[config.mk]
export PLATFORM = ihp-sg13g2
export DESIGN_NAME = div_32
export DESIGN_NICKNAME = d
export VERILOG_FILES = /design/src/rtl/div_32.sv
export SDC_FILE = /design/constraint.sdc
export NUM_CORES = 1
export LEC_CHECK = 0
export BUFFER_PORTS_ARGS = -buffer_cell sg13g2_buf_1
export CAP_MARGIN = 10
export CORE_MARGIN = 20
export CORE_UTILIZATION = 50
export CTS_CLUSTER_SIZE = 7
export DETAILED_ROUTE_END_ITERATION = 7
export PLACE_DENSITY_LB_ADDON = 0.15
export SLEW_MARGIN = 15
export SYNTH_ARGS = -nofsm -noshare
export SYNTH_HDL_FRONTEND = slang
export SYNTH_SLANG_ARGS = --single-unit
[constraint.sdc]
create_clock -name clock -period 3.35 [get_ports clock]
set_clock_uncertainty 0.2 [all_clocks]
set_input_delay 0.1675 -clock clock [delete_from_list [all_inputs] [get_ports clock]]
set_output_delay 0.1675 -clock clock [all_outputs]
set_load 0.005 [all_outputs]
[src/rtl/div_32.sv]
// 32-bit signed restoring divider: fixed 32-step latency, one quotient bit per clock.
// Divide-by-zero and INT_MIN/-1 overflow are flagged through data_exception.
//
// state | meaning
// IDLE  | waiting for ctrl_DIV
// RUN   | 32 restoring-division steps, one per edge
// DONE  | result valid, data_resultRDY high for this cycle
module div_32 (
  input  logic        clock,
  input  logic        reset,
  input  logic [31:0] data_operandA,
  input  logic [31:0] data_operandB,
  input  logic        ctrl_DIV,
  output logic [31:0] data_result,
  output logic        data_exception,
  output logic        data_resultRDY,
  output logic        busy
);

  typedef enum logic [1:0] {IDLE, RUN, DONE} state_t;

  state_t      state, state_nxt;
  logic [31:0] quo, rem, b_mag;
  logic        sign, zero_div, ovf;
  logic [5:0]  count;

  logic        accept, last_step;
  logic [31:0] a_abs, b_abs, quo_nxt, rem_nxt, q_signed;
  logic [32:0] shifted, diff;

  assign accept    = ctrl_DIV && (state != RUN);
  assign last_step = (state == RUN) && (count == 6'd31);

  always_comb begin
    a_abs    = data_operandA[31] ? (~data_operandA + 32'd1) : data_operandA;
    b_abs    = data_operandB[31] ? (~data_operandB + 32'd1) : data_operandB;
    // quo starts as |A|, so its MSB is always the next dividend bit to inject
    shifted  = {rem, quo[31]};
    diff     = shifted - {1'b0, b_mag};
    quo_nxt  = {quo[30:0], ~diff[32]};
    rem_nxt  = diff[32] ? shifted[31:0] : diff[31:0];
    q_signed = sign ? (~quo_nxt + 32'd1) : quo_nxt;
  end

  always_ff @(posedge clock) begin
    if (reset) state <= IDLE;
    else       state <= state_nxt;
  end

  always_comb begin
    state_nxt = state;
    case (state)
      IDLE:    if (ctrl_DIV) state_nxt = RUN;
      RUN:     if (count == 6'd31) state_nxt = DONE;
      DONE:    state_nxt = ctrl_DIV ? RUN : IDLE;
      default: state_nxt = IDLE;
    endcase
  end

  always_ff @(posedge clock) begin
    if (reset) begin
      quo            <= 32'd0;
      rem            <= 32'd0;
      b_mag          <= 32'd0;
      sign           <= 1'b0;
      zero_div       <= 1'b0;
      ovf            <= 1'b0;
      count          <= 6'd0;
      data_result    <= 32'd0;
      data_exception <= 1'b0;
    end else if (accept) begin
      quo      <= a_abs;
      rem      <= 32'd0;
      b_mag    <= b_abs;
      sign     <= data_operandA[31] ^ data_operandB[31];
      zero_div <= (data_operandB == 32'd0);
      ovf      <= (data_operandA == 32'h8000_0000) && (data_operandB == 32'hFFFF_FFFF);
      count    <= 6'd0;
    end else if (state == RUN) begin
      quo   <= quo_nxt;
      rem   <= rem_nxt;
      count <= count + 6'd1;
      if (last_step) begin
        if (zero_div) begin
          data_result    <= 32'd0;
          data_exception <= 1'b1;
        end else if (ovf) begin
          data_result    <= 32'h8000_0000;
          data_exception <= 1'b1;
        end else begin
          data_result    <= q_signed;
          data_exception <= 1'b0;
        end
      end
    end
  end

  assign busy           = (state == RUN);
  assign data_resultRDY = (state == DONE);

endmodule
---- Word-level counts from Yosys, hierarchy flattened ----
Index checks and enable logic that the tools add are counted.
word-level totals
  register bits after elaboration ......... 140
  input port bits ......................... 67
  output and inout port bits .............. 35
cells by class
  $add $sub $neg .......................... 5
  equality and inequality tests ........... 8
  multiplexer cells ....................... 14
  bitwise logic cells ..................... 6
  reductions and logical operators ........ 9
operator list
  kind                   number
  $mux 32                8
  $add 32x1->32 const B  3
  $not 32->32            3
  $eq 32x32->1 const B   2
  $sub 33x32->33         1
  $logic_not 32->1       1
  $add 6x1->6 const B    1
  $eq 6x5->1 const B     1
  $pmux 2 s3             1
  $mux 2                 2
  $ne 2x1->1 const B     2
  $logic_and 1x1->1      3
  $mux 1                 3
  $reduce_and 3->1       1
  $eq 2x1->1 const B     1
  $eq 2x2->1 const B     1
  $logic_not 2->1        1
  $ne 2x2->1 const B     1
  $not 1->1              2
  $reduce_and 2->1       1
  $reduce_bool 2->1      1
  $reduce_or 2->1        1
  $xor 1x1->1            1

---- Logic depth before layout (Yosys ltp) ----
Gate-level depths: netlist of run 1.
  word-level depth ........................ 7
  depth in mapped cells ................... 17
  depth with buffers taken out ............ 13

---- Worst setup path before layout of run 1 ----
Ideal clock, no wire load.
  kind .................................... input -> register
  start point ............................. in data_operandA[0]
  end point ............................... reg quo[30]
  library setup time ...................... 126 ps
  arrival ................................. 2177 ps
  required time ........................... 3024 ps
  path slack .............................. 847 ps
  stages .................................. 15
  path buffers ............................ 2
  cells stage by stage .................... or4_1 > buf_2 > nor4_2 > nand4_1 > nor4_2 > nand3_1 > or4_1 > or3_1 > buf_4 > or4_1 > o21ai_1 > xor2_1 > a21oi_1 > nand2_1 > a21oi_1
between the ends
  longest elaborated chain between the ends .. 4
RTL lines
  item                  line  RTL
  start, declared       11    input logic [31:0] data_operandA,
  $not 32->32           35    a_abs = data_operandA[31] ? (~data_operandA + 32'd1) : data_operandA;
  $add 32x1->32         35
  $mux 32               35
  $mux 32               71    end else if (accept) begin
  end signal, assigned  72    quo <= a_abs;
  end signal, assigned  80    quo <= quo_nxt;
  end, declared         23    logic [31:0] quo, rem, b_mag;
Every way passes these cells.
A chain may end at the register's enable or synchronous reset.

---- Worst setup path in the final report of run 1 ----
  start point ............................. in data_operandA[0]
  end point ............................... reg quo[31]
The elaborated chain is that of the path after synthesis.

==> impl_results.html, run 1 <==
<table>
<tr><th>Metric</th><th>Value</th></tr>
<tr><th colspan="2">Floorplan</th></tr>
<tr><td># IOs</td><td>102</td></tr>
<tr><td>Core ar.</td><td>36,200 um2</td></tr>
<tr><td>Height of the die</td><td>between 200 and 250 um</td></tr>
<tr><td>DIE AREA</td><td>roughly 54,000 um2</td></tr>
<tr><td>Tap cell count</td><td>0</td></tr>
<tr><td>Starting utilization of the core area</td><td>50.9%</td></tr>
<tr><td>Number of placement rows</td><td>50</td></tr>
<tr><td>Die Width</td><td>approximately 230 um</td></tr>
<tr><th colspan="2">Placed design</th></tr>
<tr><td>Detailed Place HPWL</td><td>30,000 um</td></tr>
<tr><td>Port Buffers</td><td>101</td></tr>
<tr><td>Gp weighted congestion</td><td>0.534</td></tr>
<tr><th colspan="2">Setup path</th></tr>
<tr><td>Critical path data arrival time</td><td>3190 ps</td></tr>
<tr><td>WS Path Type</td><td>input port to flop</td></tr>
<tr><td>CP Data Required Time</td><td>approximately 3400 ps</td></tr>
<tr><td>Kind of launch point of the worst setup path</td><td>input port</td></tr>
<tr><td>CP Max Fanout</td><td>4</td></tr>
<tr><td>CP endpoint kind</td><td>flop</td></tr>
<tr><th colspan="2">Global route</th></tr>
<tr><td>Overflow left after global routing</td><td>0</td></tr>
<tr><td>Wire length of the first global-routing pass</td><td>about 63,000 um</td></tr>
<tr><td>Initial antenna violation count</td><td>0</td></tr>
<tr><td>Number of global-route vias before repair</td><td>9,835</td></tr>
<tr><td>Pin count of the biggest net entering global routing</td><td>17</td></tr>
<tr><td>Global Route Usage Sum</td><td>under 10%</td></tr>
<tr><th colspan="2">Clock tree</th></tr>
<tr><td>TritonCTS buffer count</td><td>49</td></tr>
<tr><td>Number of clock sinks seen by CTS</td><td>140</td></tr>
<tr><td>CTS tree</td><td>done</td></tr>
<tr><td>Buffer type at the clock tree root</td><td>buf_8</td></tr>
<tr><td>Number of buffers between clock root and the deepest sink</td><td>3</td></tr>
<tr><td>Clock insertion delay at the later pin of the skew report</td><td>between 300 and 400 ps</td></tr>
<tr><td>Clock-pin slew on the worst setup and hold paths</td><td>roughly 30 ps</td></tr>
<tr><td>Number of gates resized after cts</td><td>0</td></tr>
<tr><td>Clock H-tree levels</td><td>5</td></tr>
<tr><th colspan="2">Route</th></tr>
<tr><td>Total number of vias</td><td>around 9,900</td></tr>
<tr><td>Remaining DRCs</td><td>0</td></tr>
<tr><td>Total iterations of the first detailed-routing run</td><td>5</td></tr>
<tr><td>Total Routed Length</td><td>a little under 40,000 um</td></tr>
<tr><td>Metal3 Wirelength</td><td>around 17,000 um</td></tr>
<tr><td>Count of antenna-violating nets left after detailed routing</td><td>0</td></tr>
<tr><td>Metal2 Routed Length</td><td>around 21,000 um</td></tr>
<tr><td>Per-cell routed wire length</td><td>~23 um</td></tr>
<tr><td>Metal4 Wirelength</td><td>~1100 um</td></tr>
<tr><td>DR iter-0 viols</td><td>~450</td></tr>
<tr><td>Per-cell via count in the routed design</td><td>around 5.7</td></tr>
<tr><th colspan="2">Yosys</th></tr>
<tr><td>Syn Inst Count</td><td>roughly 1,400</td></tr>
<tr><td>Synth area leaders</td><td>dfrbpq_1 37%, nor2_1 7.9%, xor2_1 6.9%</td></tr>
<tr><td>Top cell type's share of synthesized area</td><td>37.2%</td></tr>
<tr><td>Mapped Avg Cell Area</td><td>approximately 13 um2</td></tr>
<tr><td>Cell area after technology mapping</td><td>around 18,000 um2</td></tr>
<tr><td>Yosys warning count</td><td>1</td></tr>
<tr><td>Post-synth top area cell</td><td>dfrbpq_1</td></tr>
<tr><td>Synth Flop Type</td><td>dfrbpq_1</td></tr>
<tr><td>Sequential cell area fraction in the yosys report</td><td>between 30% and 40%</td></tr>
<tr><td>Yosys cell types</td><td>30</td></tr>
<tr><td>Register bit count reported by yosys</td><td>between 100 and 150</td></tr>
<tr><th colspan="2">Power and ir drop</th></tr>
<tr><td>Leakage</td><td>~960 nW</td></tr>
<tr><td>Worst-case vdd ir drop</td><td>approximately 0.007 V</td></tr>
<tr><td>PwrDens</td><td>241 nW/um2</td></tr>
<tr><th colspan="2">STA</th></tr>
<tr><td>Transition time of the tightest slew-check pin</td><td>between 400 and 500 ps</td></tr>
<tr><td>RSZ-0062 raised after global routing</td><td>false</td></tr>
<tr><td>Final min period</td><td>between 3000 and 4000 ps</td></tr>
<tr><td>Maximum operating frequency</td><td>about 320 MHz</td></tr>
<tr><td>Final period utilization</td><td>94.4%</td></tr>
<tr><td>Max-fanout violation count</td><td>1</td></tr>
<tr><td>Final max-slew violation count</td><td>0</td></tr>
<tr><td>Setup-violating endpoint count in the final report</td><td>0</td></tr>
<tr><td>Max transition margin</td><td>slightly above 80%</td></tr>
<tr><td>Post-Route Hold Slack</td><td>approximately 32 ps</td></tr>
<tr><td>Sum of negative setup slack</td><td>0 ps</td></tr>
<tr><td>Final hold violation count</td><td>0</td></tr>
<tr><th colspan="2">Run status</th></tr>
<tr><td>Status</td><td>finished, violations left</td></tr>
<tr><td>Failing checks</td><td>max-fanout violations</td></tr>
<tr><th colspan="2">Cells and area</th></tr>
<tr><td>Area grow syn2layout</td><td>23.2%</td></tr>
<tr><td>Layout fillers</td><td>1,944</td></tr>
<tr><td>Proportion of layout cells with a drive suffix above 1</td><td>3.24%</td></tr>
<tr><td>Number of nets in the finished design</td><td>around 1,800</td></tr>
<tr><td>N_diodes</td><td>0</td></tr>
<tr><th colspan="2">Worst hold path</th></tr>
<tr><td>Type of the most critical hold path</td><td>input port to flop</td></tr>
<tr><th colspan="2">Flow run</th></tr>
<tr><td>Max capacitance violation total</td><td>0</td></tr>
</table>
[cells in the final DEF (no fill, tap or decap)]
cell           count
xor2_1            87
a221oi_1          14
a21o_1             7
nor2_1           201
nand3b_1           2
xnor2_1           74
nor3_1            74
buf_1            187
nand2_1          169
or4_1             13
buf_16            16
mux2_1             5
nor4_1            11
and4_1             4
or2_1             25
dlygate4sd3_1     69
inv_1             51
nand4_1           15
nor4_2             4
nand3_1           25
nor2b_1           31
and2_1            17
buf_2              3
and3_1             3
a22oi_1           11
o21ai_1          128
buf_8             33
a21oi_1          113
dfrbpq_1         140
tiehi            140
nand2b_1          42
or3_1             15
[Yosys cell counts, types with 13 or more instances]
cell and number:
dfrbpq_1 140, nand2_1 169, nor2_1 201, or2_1 25
buf_1 104, a21oi_1 113, nand2b_1 42, inv_1 39
nor2b_1 31, and2_1 17, or3_1 15, xnor2_1 74
nor3_1 74, xor2_1 87, a221oi_1 14, nand4_1 15
nand3_1 25, or4_1 13, o21ai_1 128
[worst max-delay path, cell delays in order]
cell and delay, ps:
dlygate4sd3_1 360, buf_1 110, or4_1 280, nor4_2 210
nand4_1 140, buf_2 130, nor4_2 190, nand3_1 200
or4_1 280, or3_1 190, or4_1 210, or4_1 190
dlygate4sd3_1 410, a221oi_1 120
[through the flow]
stage | power, mW | util, % | worst slack (ps) | instance area [um2] | std cells
floorplan | 3.13 | - | 847 | 19400 | 1519
global placement | 3.34 | 55.2 | 432 | 20000 | 1597
detailed placement | 3.35 | 55.2 | 384 | 20000 | 1597
CTS | 5.47 | 62.6 | 132 | 22700 | 1727
global route | 5.68 | 62.7 | 35.5 | 22700 | 1729
finish | 5.46 | 62.7 | 186 | 22700 | 1729
[area by class of cell]
cell class              instances  area (um2)  area share, %
repair buffers                259        2510           11.1
tie cells                     140        1020           4.48
clock buffers                  49        1500           6.63
flip-flops and latches        140        6860           30.2
inverters                      39         212          0.936
multi-input cells            1090       10500           46.4
clock inverters                12        65.3          0.288
[power breakdown]
| group | internal [mW] | switching (mW) | total [mW] |
|---|---|---|---|
| Combinational | 0.408 | 0.533 | 0.941 |
| Sequential | 2.38 | 0.0821 | 2.46 |
| Clock | 1.43 | 0.635 | 2.06 |
| Total | 4.21 | 1.25 | 5.46 |
[metal layers]
metal   track usage (%)  share of wire [%]
Metal2             24.5                 53
Metal3             15.3                 44
Metal4            0.170                2.8
Metal5                0                  0
[worst paths after layout]
kind	start	end	slack, ps	depth (start not counted)
max	data_operandA[0]	quo[31]	190	14
min	data_operandA[4]	quo[4]	30	5
max reg2reg	b_mag[9]	data_result[13]	420	14
min reg2reg	data_result[4]	data_result[4]	80	2
[logic make-up (layout without fill, tap and decap cells)]
kind of cell	count (synthesis)	after routing	synth area share (%)
and+or+nand+nor	651	651	29.9
AOI/OAI and AO/OA	273	273	14.1
xor gates and xnor gates	161	161	12.7
buffers and inverters	149	359	5.58
DFF	140	140	37.2
muxes	5	5	0.493
other	1	140	0.0394
[timing repair]
action / CTS / global route
hold endpoints to repair: 65 / 0
setup endpoints to repair: 0 / 2
hold buffers: 69 / 0
setup buffers: 0 / 2
[registers in the layout, summed over array words and instances, names as in the netlist, 2 cells and up]
signal,count
state,2
data_result,32
quo,32
b_mag,32
rem,32
count,6
Power figures use the tool's default switching activity.
==> inputs of run 2 (changes only) <==
- CELL_PAD_IN_SITES_DETAIL_PLACEMENT: unset -> 1
- CELL_PAD_IN_SITES_GLOBAL_PLACEMENT: unset -> 1
- CORE_UTILIZATION: 50 -> 47
==> run 2 against run 1 <==
The run still ends with max-fanout violations unresolved. Total power rose by 0.64%. Critical endpoint is now ovf. Critical path depth did not move. Final area rose by 0.34%. Clock power barely moved. Clock-buffer cell count did not move. Fmax fell by 4.0%. Critical path type unchanged. Sequential share of layout area fell by 0.10 points. Utilization fell by 3.0 points. Combinational power rose by 2.6%.
==> impl_results.html, run 2 (synthesis gave the netlist of run 1 again) <==
<table>
<tr><th>Metric</th><th>Value</th></tr>
<tr><th colspan="2">Floorplan</th></tr>
<tr><td>Die Width</td><td>238 um (+2.6%)</td></tr>
<tr><td>Core ar.</td><td>38,100 um2 (+5.3%)</td></tr>
<tr><td>Height of the die</td><td>238 um (+2.6%)</td></tr>
<tr><td>Number of placement rows</td><td>51 (+2.0%)</td></tr>
<tr><td>Tap cell count</td><td>0 (unchanged)</td></tr>
<tr><td># IOs</td><td>102 (unchanged)</td></tr>
<tr><td>DIE AREA</td><td>56,600 um2 (+5.3%)</td></tr>
<tr><td>Starting utilization of the core area</td><td>48.3% (-2.6 points)</td></tr>
<tr><th colspan="2">Global route</th></tr>
<tr><td>Overflow left after global routing</td><td>0 (unchanged)</td></tr>
<tr><td>Number of global-route vias before repair</td><td>10,700 (+8.4%)</td></tr>
<tr><td>Initial antenna violation count</td><td>0 (unchanged)</td></tr>
<tr><td>Pin count of the biggest net entering global routing</td><td>17 (unchanged)</td></tr>
<tr><td>Wire length of the first global-routing pass</td><td>71,500 um (+14%)</td></tr>
<tr><td>Global Route Usage Sum</td><td>10.5% (+0.76 points)</td></tr>
<tr><th colspan="2">Setup path</th></tr>
<tr><td>Critical path's largest stage delay</td><td>410 ps (about the same)</td></tr>
<tr><td>CP Data Required Time</td><td>3400 ps (+20 ps)</td></tr>
<tr><td>CP Max Fanout</td><td>4 (unchanged)</td></tr>
<tr><td>Reg2reg setup slack</td><td>430 ps (about the same)</td></tr>
<tr><td>CP endpoint kind</td><td>flop</td></tr>
<tr><td>FF-to-FF Start</td><td>rem[0]</td></tr>
<tr><td>Crit-path cells</td><td>dlygate4sd3_1 &gt; buf_1 &gt; nor4_2 &gt; nand4_1 &gt; buf_2 &gt; nor4_2 &gt; nand3_1 &gt; or4_1 &gt; or3_1 &gt; or4_1 &gt; or4_1 &gt; dlygate4sd3_1 &gt; o21ai_1 &gt; dlygate4sd3_1</td></tr>
<tr><td>Capture point of the worst reg-to-reg path</td><td>rem[8]</td></tr>
<tr><td>Cell type of the slowest stage on the worst timing path</td><td>dlygate4sd3_1</td></tr>
<tr><td>WS Path Type</td><td>input port to flop</td></tr>
<tr><td>Kind of launch point of the worst setup path</td><td>input port</td></tr>
<tr><td>Capture point of the worst path</td><td>ovf</td></tr>
<tr><td>Critical path data arrival time</td><td>3340 ps (+150 ps)</td></tr>
<tr><td>Reg2Reg Depth</td><td>14 (unchanged)</td></tr>
<tr><td>Critical path startpoint</td><td>data_operandA[5]</td></tr>
<tr><th colspan="2">STA</th></tr>
<tr><td>Post-Route Hold Slack</td><td>27.5 ps (-4.31 ps)</td></tr>
<tr><td>Setup-violating endpoint count in the final report</td><td>0 (unchanged)</td></tr>
<tr><td>Final max-slew violation count</td><td>0 (unchanged)</td></tr>
<tr><td>Max-fanout violation count</td><td>1 (unchanged)</td></tr>
<tr><td>RSZ-0062 raised after global routing</td><td>true</td></tr>
<tr><td>Max transition margin</td><td>82.2% (+1.2 points)</td></tr>
<tr><td>Final min period</td><td>3290 ps (+131 ps)</td></tr>
<tr><td>Final WS setup</td><td>55.5 ps (-131 ps)</td></tr>
<tr><td>Transition time of the tightest slew-check pin</td><td>446 ps (-29.3 ps)</td></tr>
<tr><td>Final period utilization</td><td>98.3% (+3.9 points)</td></tr>
<tr><td>Sum of negative setup slack</td><td>0 ps (unchanged)</td></tr>
<tr><td>Final hold violation count</td><td>0 (unchanged)</td></tr>
<tr><td>Maximum operating frequency</td><td>304 MHz (-4.0%)</td></tr>
<tr><th colspan="2">Route</th></tr>
<tr><td>Per-cell via count in the routed design</td><td>5.86 (+2.1%)</td></tr>
<tr><td>Remaining DRCs</td><td>0 (unchanged)</td></tr>
<tr><td>Total iterations of the first detailed-routing run</td><td>5 (unchanged)</td></tr>
<tr><td>Total number of vias</td><td>10,200 (+2.5%)</td></tr>
<tr><td>DR iter-0 viols</td><td>377 (-17%)</td></tr>
<tr><td>Per-cell routed wire length</td><td>25.9 um (+13%)</td></tr>
<tr><td>Total Routed Length</td><td>45,000 um (+14%)</td></tr>
<tr><td>Count of antenna-violating nets left after detailed routing</td><td>0 (unchanged)</td></tr>
<tr><th colspan="2">Cells and area</th></tr>
<tr><td>Most frequent cells in the layout</td><td>201 x nor2_1, 192 x buf_1, 169 x nand2_1</td></tr>
<tr><td>Most common cell after layout, fill and taps aside</td><td>nor2_1</td></tr>
<tr><td>Layout fillers</td><td>2,700 (+39%)</td></tr>
<tr><td>Footprint of the flip-flops and latches</td><td>6860 um2 (unchanged)</td></tr>
<tr><td>Proportion of layout cells with a drive suffix above 1</td><td>3.17% (-0.071 points)</td></tr>
<tr><td>Area of combinational cells with multiple inputs</td><td>10,500 um2 (unchanged)</td></tr>
<tr><td>Area grow syn2layout</td><td>23.6%</td></tr>
<tr><td>Number of nets in the finished design</td><td>1,793 (+0.39%)</td></tr>
<tr><td>N_diodes</td><td>0 (unchanged)</td></tr>
<tr><th colspan="2">Run status</th></tr>
<tr><td>Failing checks</td><td>max-fanout violations</td></tr>
<tr><td>Status</td><td>finished, violations left</td></tr>
<tr><th colspan="2">Power and ir drop</th></tr>
<tr><td>Worst-case vdd ir drop</td><td>0.00583 V (-17%)</td></tr>
<tr><td>Internal power consumption</td><td>4.21 mW (about the same)</td></tr>
<tr><td>Power share of the combinational group</td><td>17.6% (+0.4 points)</td></tr>
<tr><td>Leakage</td><td>905 nW (-6.2%)</td></tr>
<tr><td>Switching Share</td><td>23.4% (+0.50 points)</td></tr>
<tr><td>Net switching component of the power</td><td>1.29 mW (+2.8%)</td></tr>
<tr><td>Clock network fraction of total power</td><td>37.7% (about the same)</td></tr>
<tr><td>Sequential Power Share</td><td>44.7% (-0.3 points)</td></tr>
<tr><td>PwrDens</td><td>241 nW/um2 (+0.31%)</td></tr>
<tr><th colspan="2">Placed design</th></tr>
<tr><td>Worst slack after detailed placement</td><td>226 ps (-158 ps)</td></tr>
<tr><td>Gp weighted congestion</td><td>0.534 (about the same)</td></tr>
<tr><td>Detailed Place HPWL</td><td>33,000 um (+10%)</td></tr>
<tr><td>Port Buffers</td><td>101 (unchanged)</td></tr>
<tr><th colspan="2">Clock tree</th></tr>
<tr><td>CTS tree</td><td>done</td></tr>
<tr><td>Number of clock sinks seen by CTS</td><td>140 (unchanged)</td></tr>
<tr><td>Clock insertion delay at the later pin of the skew report</td><td>370 ps (about the same)</td></tr>
<tr><td>Number of buffers between clock root and the deepest sink</td><td>3 (unchanged)</td></tr>
<tr><td>Clock-pin slew on the worst setup and hold paths</td><td>30 ps (about the same)</td></tr>
<tr><td>Buffer type at the clock tree root</td><td>buf_8</td></tr>
<tr><td>Number of gates resized after cts</td><td>0 (unchanged)</td></tr>
<tr><td>Clock H-tree levels</td><td>5 (unchanged)</td></tr>
<tr><td>TritonCTS buffer count</td><td>49 (unchanged)</td></tr>
<tr><th colspan="2">Worst hold path</th></tr>
<tr><td>Type of the most critical hold path</td><td>input port to flop</td></tr>
<tr><th colspan="2">Flow run</th></tr>
<tr><td>Max capacitance violation total</td><td>0 (unchanged)</td></tr>
</table>
[run 2: cell count changes in the layout (fill, tap and decap cells not counted)]
cell,previous run,this run
buf_1,187,192
dlygate4sd3_1,69,72
buf_2,3,2
[run 2: layout make-up]
class / instances / share of cell area, %
clock buffer: 49 / 6.61
clock inverter: 12 / 0.287
inverter: 39 / 0.932
multi-input combinational: 1090 / 46.2
sequential: 140 / 30.1
tie: 140 / 4.46
timing repair buffer: 266 / 11.4
[run 2: per-stage QoR]
step | cell area (um2) | total power, mW | std cells | util [%]
floorplan | 19400 | 3.13 | 1519 | -
global placement | 20000 | 3.34 | 1600 | 52.5
detailed placement | 20000 | 3.37 | 1600 | 52.5
CTS | 22700 | 5.51 | 1733 | 59.7
global route | 22800 | 5.73 | 1736 | 59.7
finish | 22800 | 5.50 | 1736 | 59.7
[run 2: how the worst min path moves through the flow]
stage,from,slack (ps),end,cells after the start
CTS,data_operandA[1],6,quo[1],5
finish,data_operandA[1],30,quo[1],5
global placement,data_result[8],70,data_result[8],2
floorplan,data_result[10],70,data_result[10],2
detailed placement,data_result[7],70,data_result[7],2
global route,data_operandA[1],40,quo[1],5
[run 2: what timing repair did]
item                       4_1_cts  5_1_grt
hold buffers                    72        0
hold endpoints to repair        64        0
setup endpoints to repair        0        5
setup buffers                    0        3
[run 2: per-layer routing]
| layer | vias up | GRT usage, % | wire length [um] | part of all wire, % |
|---|---|---|---|---|
| Metal1 | 5260 | - | - | - |
| Metal2 | 4729 | 28.0 | 25600 | 57 |
| Metal3 | 188 | 15.2 | 18100 | 40 |
| Metal4 | 0 | 0.183 | 1320 | 2.9 |
| Metal5 | - | 0 | 0 | 0 |
[run 2: power by group through the flow]
stage	Combinational, mW	Sequential (mW)	Clock (mW)
final	0.965	2.46	2.07
after global routing	1.08	2.47	2.18
after CTS	0.955	2.46	2.09
after detailed placement	0.891	2.48	0
after global placement	0.869	2.47	0
after floorplan	0.704	2.43	0
[run 2: critical path, delay by kind of cell]
family / cells / cell delay [ps]
AND/OR/NAND/NOR: 8 / 1710
buffers and inverters: 5 / 1370
AO/OA/AOI/OAI: 1 / 90
==> inputs of run 3 (changes only) <==
- CORE_ASPECT_RATIO: unset -> 1.75
==> run 3 against run 2 <==
The flow still finishes with violations (max-fanout violations). First-iteration DRC count increased by 44%. Global-route usage up 0.51 points. Routed wire length rose by 4.5%. Critical path depth is 1 higher. Register-to-register slack got worse by 120 ps. Clock power about the same. Flip-flop and latch count unchanged. Highest routed layer unchanged.
==> impl_results.html, run 3 (synthesis gave the netlist of run 1 again) <==
<table>
<tr><th>Metric</th><th>Value</th></tr>
<tr><th colspan="2">Floorplan</th></tr>
<tr><td>Starting utilization of the core area</td><td>48.0% (-0.31 points)</td></tr>
<tr><td>DIE AREA</td><td>57,200 um2 (+1.1%)</td></tr>
<tr><td>Height of the die</td><td>302 um (+27%)</td></tr>
<tr><td>Core ar.</td><td>38,400 um2 (+0.65%)</td></tr>
<tr><td>Die Width</td><td>190 um (-20%)</td></tr>
<tr><td># IOs</td><td>102 (unchanged)</td></tr>
<tr><td>Tap cell count</td><td>0 (unchanged)</td></tr>
<tr><td>Number of placement rows</td><td>68 (+33%)</td></tr>
<tr><th colspan="2">Global route</th></tr>
<tr><td>Number of global-route vias before repair</td><td>10,400 (-2.4%)</td></tr>
<tr><td>Pin count of the biggest net entering global routing</td><td>17 (unchanged)</td></tr>
<tr><td>Wire length of the first global-routing pass</td><td>72,400 um (+1.3%)</td></tr>
<tr><td>Overflow left after global routing</td><td>0 (unchanged)</td></tr>
<tr><td>Initial antenna violation count</td><td>0 (unchanged)</td></tr>
<tr><td>Global Route Usage Sum</td><td>11.0% (+0.51 points)</td></tr>
<tr><th colspan="2">Route</th></tr>
<tr><td>Count of antenna-violating nets left after detailed routing</td><td>0 (unchanged)</td></tr>
<tr><td>Per-cell routed wire length</td><td>27.1 um (+4.6%)</td></tr>
<tr><td>Total iterations of the first detailed-routing run</td><td>5 (unchanged)</td></tr>
<tr><td>DR iter-0 viols</td><td>543 (+44%)</td></tr>
<tr><td>Per-cell via count in the routed design</td><td>5.98 (+1.9%)</td></tr>
<tr><td>Total number of vias</td><td>10,400 (+1.8%)</td></tr>
<tr><td>Remaining DRCs</td><td>0 (unchanged)</td></tr>
<tr><td>Total Routed Length</td><td>47,000 um (+4.5%)</td></tr>
<tr><th colspan="2">Placed design</th></tr>
<tr><td>Gp weighted congestion</td><td>0.534 (about the same)</td></tr>
<tr><td>Detailed Place HPWL</td><td>35,500 um (+7.5%)</td></tr>
<tr><td>Placement-stage cell area</td><td>20,000 um2 (about the same)</td></tr>
<tr><td>Port Buffers</td><td>101 (unchanged)</td></tr>
<tr><th colspan="2">Clock tree</th></tr>
<tr><td>Number of clock sinks seen by CTS</td><td>140 (unchanged)</td></tr>
<tr><td>CTS tree</td><td>done</td></tr>
<tr><td>Number of buffers between clock root and the deepest sink</td><td>3 (unchanged)</td></tr>
<tr><td>Clock insertion delay at the later pin of the skew report</td><td>380 ps (about the same)</td></tr>
<tr><td>Buffer type at the clock tree root</td><td>buf_8</td></tr>
<tr><td>Clock-pin slew on the worst setup and hold paths</td><td>30 ps (about the same)</td></tr>
<tr><td>TritonCTS buffer count</td><td>49 (unchanged)</td></tr>
<tr><td>Clock H-tree levels</td><td>5 (unchanged)</td></tr>
<tr><th colspan="2">Setup path</th></tr>
<tr><td>Critical path data arrival time</td><td>3310 ps (-30 ps)</td></tr>
<tr><td>Worst path top cell family by delay</td><td>simple AND/OR/NAND/NOR gates</td></tr>
<tr><td>Critical path's largest stage delay</td><td>410 ps (about the same)</td></tr>
<tr><td>CP Max Fanout</td><td>4 (unchanged)</td></tr>
<tr><td>WS Path Type</td><td>input port to flop</td></tr>
<tr><td>Buf+Inv Stages, Crit Path</td><td>5 (unchanged)</td></tr>
<tr><td>Cell type of the slowest stage on the worst timing path</td><td>dlygate4sd3_1</td></tr>
<tr><td>CP endpoint kind</td><td>flop</td></tr>
<tr><td>Kind of launch point of the worst setup path</td><td>input port</td></tr>
<tr><td>CP Data Required Time</td><td>3410 ps (about the same)</td></tr>
<tr><td>Crit-path cells</td><td>dlygate4sd3_1 &gt; buf_1 &gt; or2_1 &gt; nor4_2 &gt; nand4_1 &gt; buf_2 &gt; nor4_2 &gt; nand3_1 &gt; or4_1 &gt; or3_1 &gt; or4_1 &gt; or4_1 &gt; dlygate4sd3_1 &gt; o21ai_1 &gt; dlygate4sd3_1</td></tr>
<tr><th colspan="2">Cells and area</th></tr>
<tr><td>Proportion of layout cells with a drive suffix above 1</td><td>3.23% (+0.061 points)</td></tr>
<tr><td>N_diodes</td><td>0 (unchanged)</td></tr>
<tr><td>Final Core Density</td><td>59.3% (-0.46 points)</td></tr>
<tr><td>Area grow syn2layout</td><td>23.5%</td></tr>
<tr><td>Most common cell after layout, fill and taps aside</td><td>nor2_1</td></tr>
<tr><td>Finished Cell Area</td><td>22,700 um2 (-0.14%)</td></tr>
<tr><td>Most frequent cells in the layout</td><td>201 x nor2_1, 193 x buf_1, 169 x nand2_1</td></tr>
<tr><td>Number of nets in the finished design</td><td>1,791 (-0.11%)</td></tr>
<tr><th colspan="2">Power and ir drop</th></tr>
<tr><td>Worst-case vdd ir drop</td><td>0.00792 V (+36%)</td></tr>
<tr><td>Internal power consumption</td><td>4.21 mW (about the same)</td></tr>
<tr><td>Switching Share</td><td>23.6% (+0.26 points)</td></tr>
<tr><td>Sequential Power Share</td><td>44.7% (about the same)</td></tr>
<tr><td>Net switching component of the power</td><td>1.30 mW (+1.4%)</td></tr>
<tr><td>Tot Pwr</td><td>5.52 mW (+0.32%)</td></tr>
<tr><td>Power share of the combinational group</td><td>17.8% (+0.2 points)</td></tr>
<tr><td>Clock network fraction of total power</td><td>37.6% (about the same)</td></tr>
<tr><td>Leakage</td><td>929 nW (+2.6%)</td></tr>
<tr><td>PwrDens</td><td>243 nW/um2 (+0.46%)</td></tr>
<tr><th colspan="2">STA</th></tr>
<tr><td>Final min period</td><td>3260 ps (-38.6 ps)</td></tr>
<tr><td>Final max-slew violation count</td><td>0 (unchanged)</td></tr>
<tr><td>Maximum operating frequency</td><td>307 MHz (+1.2%)</td></tr>
<tr><td>Final hold violation count</td><td>0 (unchanged)</td></tr>
<tr><td>Final period utilization</td><td>97.2% (-1.2 points)</td></tr>
<tr><td>Sum of negative setup slack</td><td>0 ps (unchanged)</td></tr>
<tr><td>Max transition margin</td><td>77.0% (-5.2 points)</td></tr>
<tr><td>Post-Route Hold Slack</td><td>27.2 ps (-0.234 ps)</td></tr>
<tr><td>Setup-violating endpoint count in the final report</td><td>0 (unchanged)</td></tr>
<tr><td>Max-fanout violation count</td><td>1 (unchanged)</td></tr>
<tr><td>Transition time of the tightest slew-check pin</td><td>577 ps (+131 ps)</td></tr>
<tr><th colspan="2">Run status</th></tr>
<tr><td>Failing checks</td><td>max-fanout violations</td></tr>
<tr><td>Status</td><td>finished, violations left</td></tr>
<tr><th colspan="2">Worst hold path</th></tr>
<tr><td>Type of the most critical hold path</td><td>input port to flop</td></tr>
<tr><th colspan="2">Flow run</th></tr>
<tr><td>Max capacitance violation total</td><td>0 (unchanged)</td></tr>
</table>
## run 3: cell types whose count changed in the layout (fill, tap and decap cells not counted)
cell / delta
nor4_1: -1
buf_1: +1
nor4_2: +1
dlygate4sd3_1: -3
## run 3: worst reg2reg max path, stage delays in order (launching register included)
cell and delay (ps):
dfrbpq_1 230, nor2b_1 200, o21ai_1 210, o21ai_1 130
a21oi_1 110, nor3_1 270, a21oi_1 150, or3_1 190
a221oi_1 310, buf_1 260, buf_1 240, nand2_1 110
xnor2_1 110, o21ai_1 100, and2_1 100
## run 3: cell type report
cell class	count	area, um2
Inverter	39	212
Fill cell	2701	15600
Timing Repair Buffer	264	2550
Clock buffer	49	1500
Clock inverter	12	65.3
Sequential cell	140	6860
Tie cell	140	1020
Multi-Input combinational cell	1090	10500
## run 3: worst paths after layout
kind	start	end	slack, ps	cells past startpoint
hold reg to reg	data_result[29]	data_result[29]	80	2
setup reg to reg	b_mag[9]	rem[30]	310	14
hold / removal	data_operandA[6]	quo[6]	30	5
setup / recovery	data_operandA[7]	ovf	90	15
## run 3: through the flow
stage          setup WS (ps)  std cells
2_1_floorplan            847       1519
6_report                94.1       1734
3_3_place_gp             437       1599
4_1_cts                 19.5       1729
3_5_place_dp             338       1599
5_1_grt                -71.9       1734
## run 3: metal layers
layer	global-route usage (%)	wire, um	vias up
Metal1	-	-	5270
Metal2	32.9	28400	4834
Metal3	13.2	16300	259
Metal4	0.456	2300	0
Metal5	0	0	-
## run 3: what timing repair did
item,in CTS,in global routing
endpoints found under the setup margin,0,2
setup buffers,0,5
hold endpoints to repair,64,0
gates resized for setup,0,1
hold buffers,69,0
## run 3: power groups by stage
stage / sequential (mW) / clock [mW] / combinational (mW)
2_1_floorplan: 2.43 / 0 / 0.704
3_3_place_gp: 2.48 / 0 / 0.888
3_5_place_dp: 2.48 / 0 / 0.907
4_1_cts: 2.46 / 2.09 / 0.969
5_1_grt: 2.47 / 2.17 / 1.09
6_report: 2.46 / 2.07 / 0.980
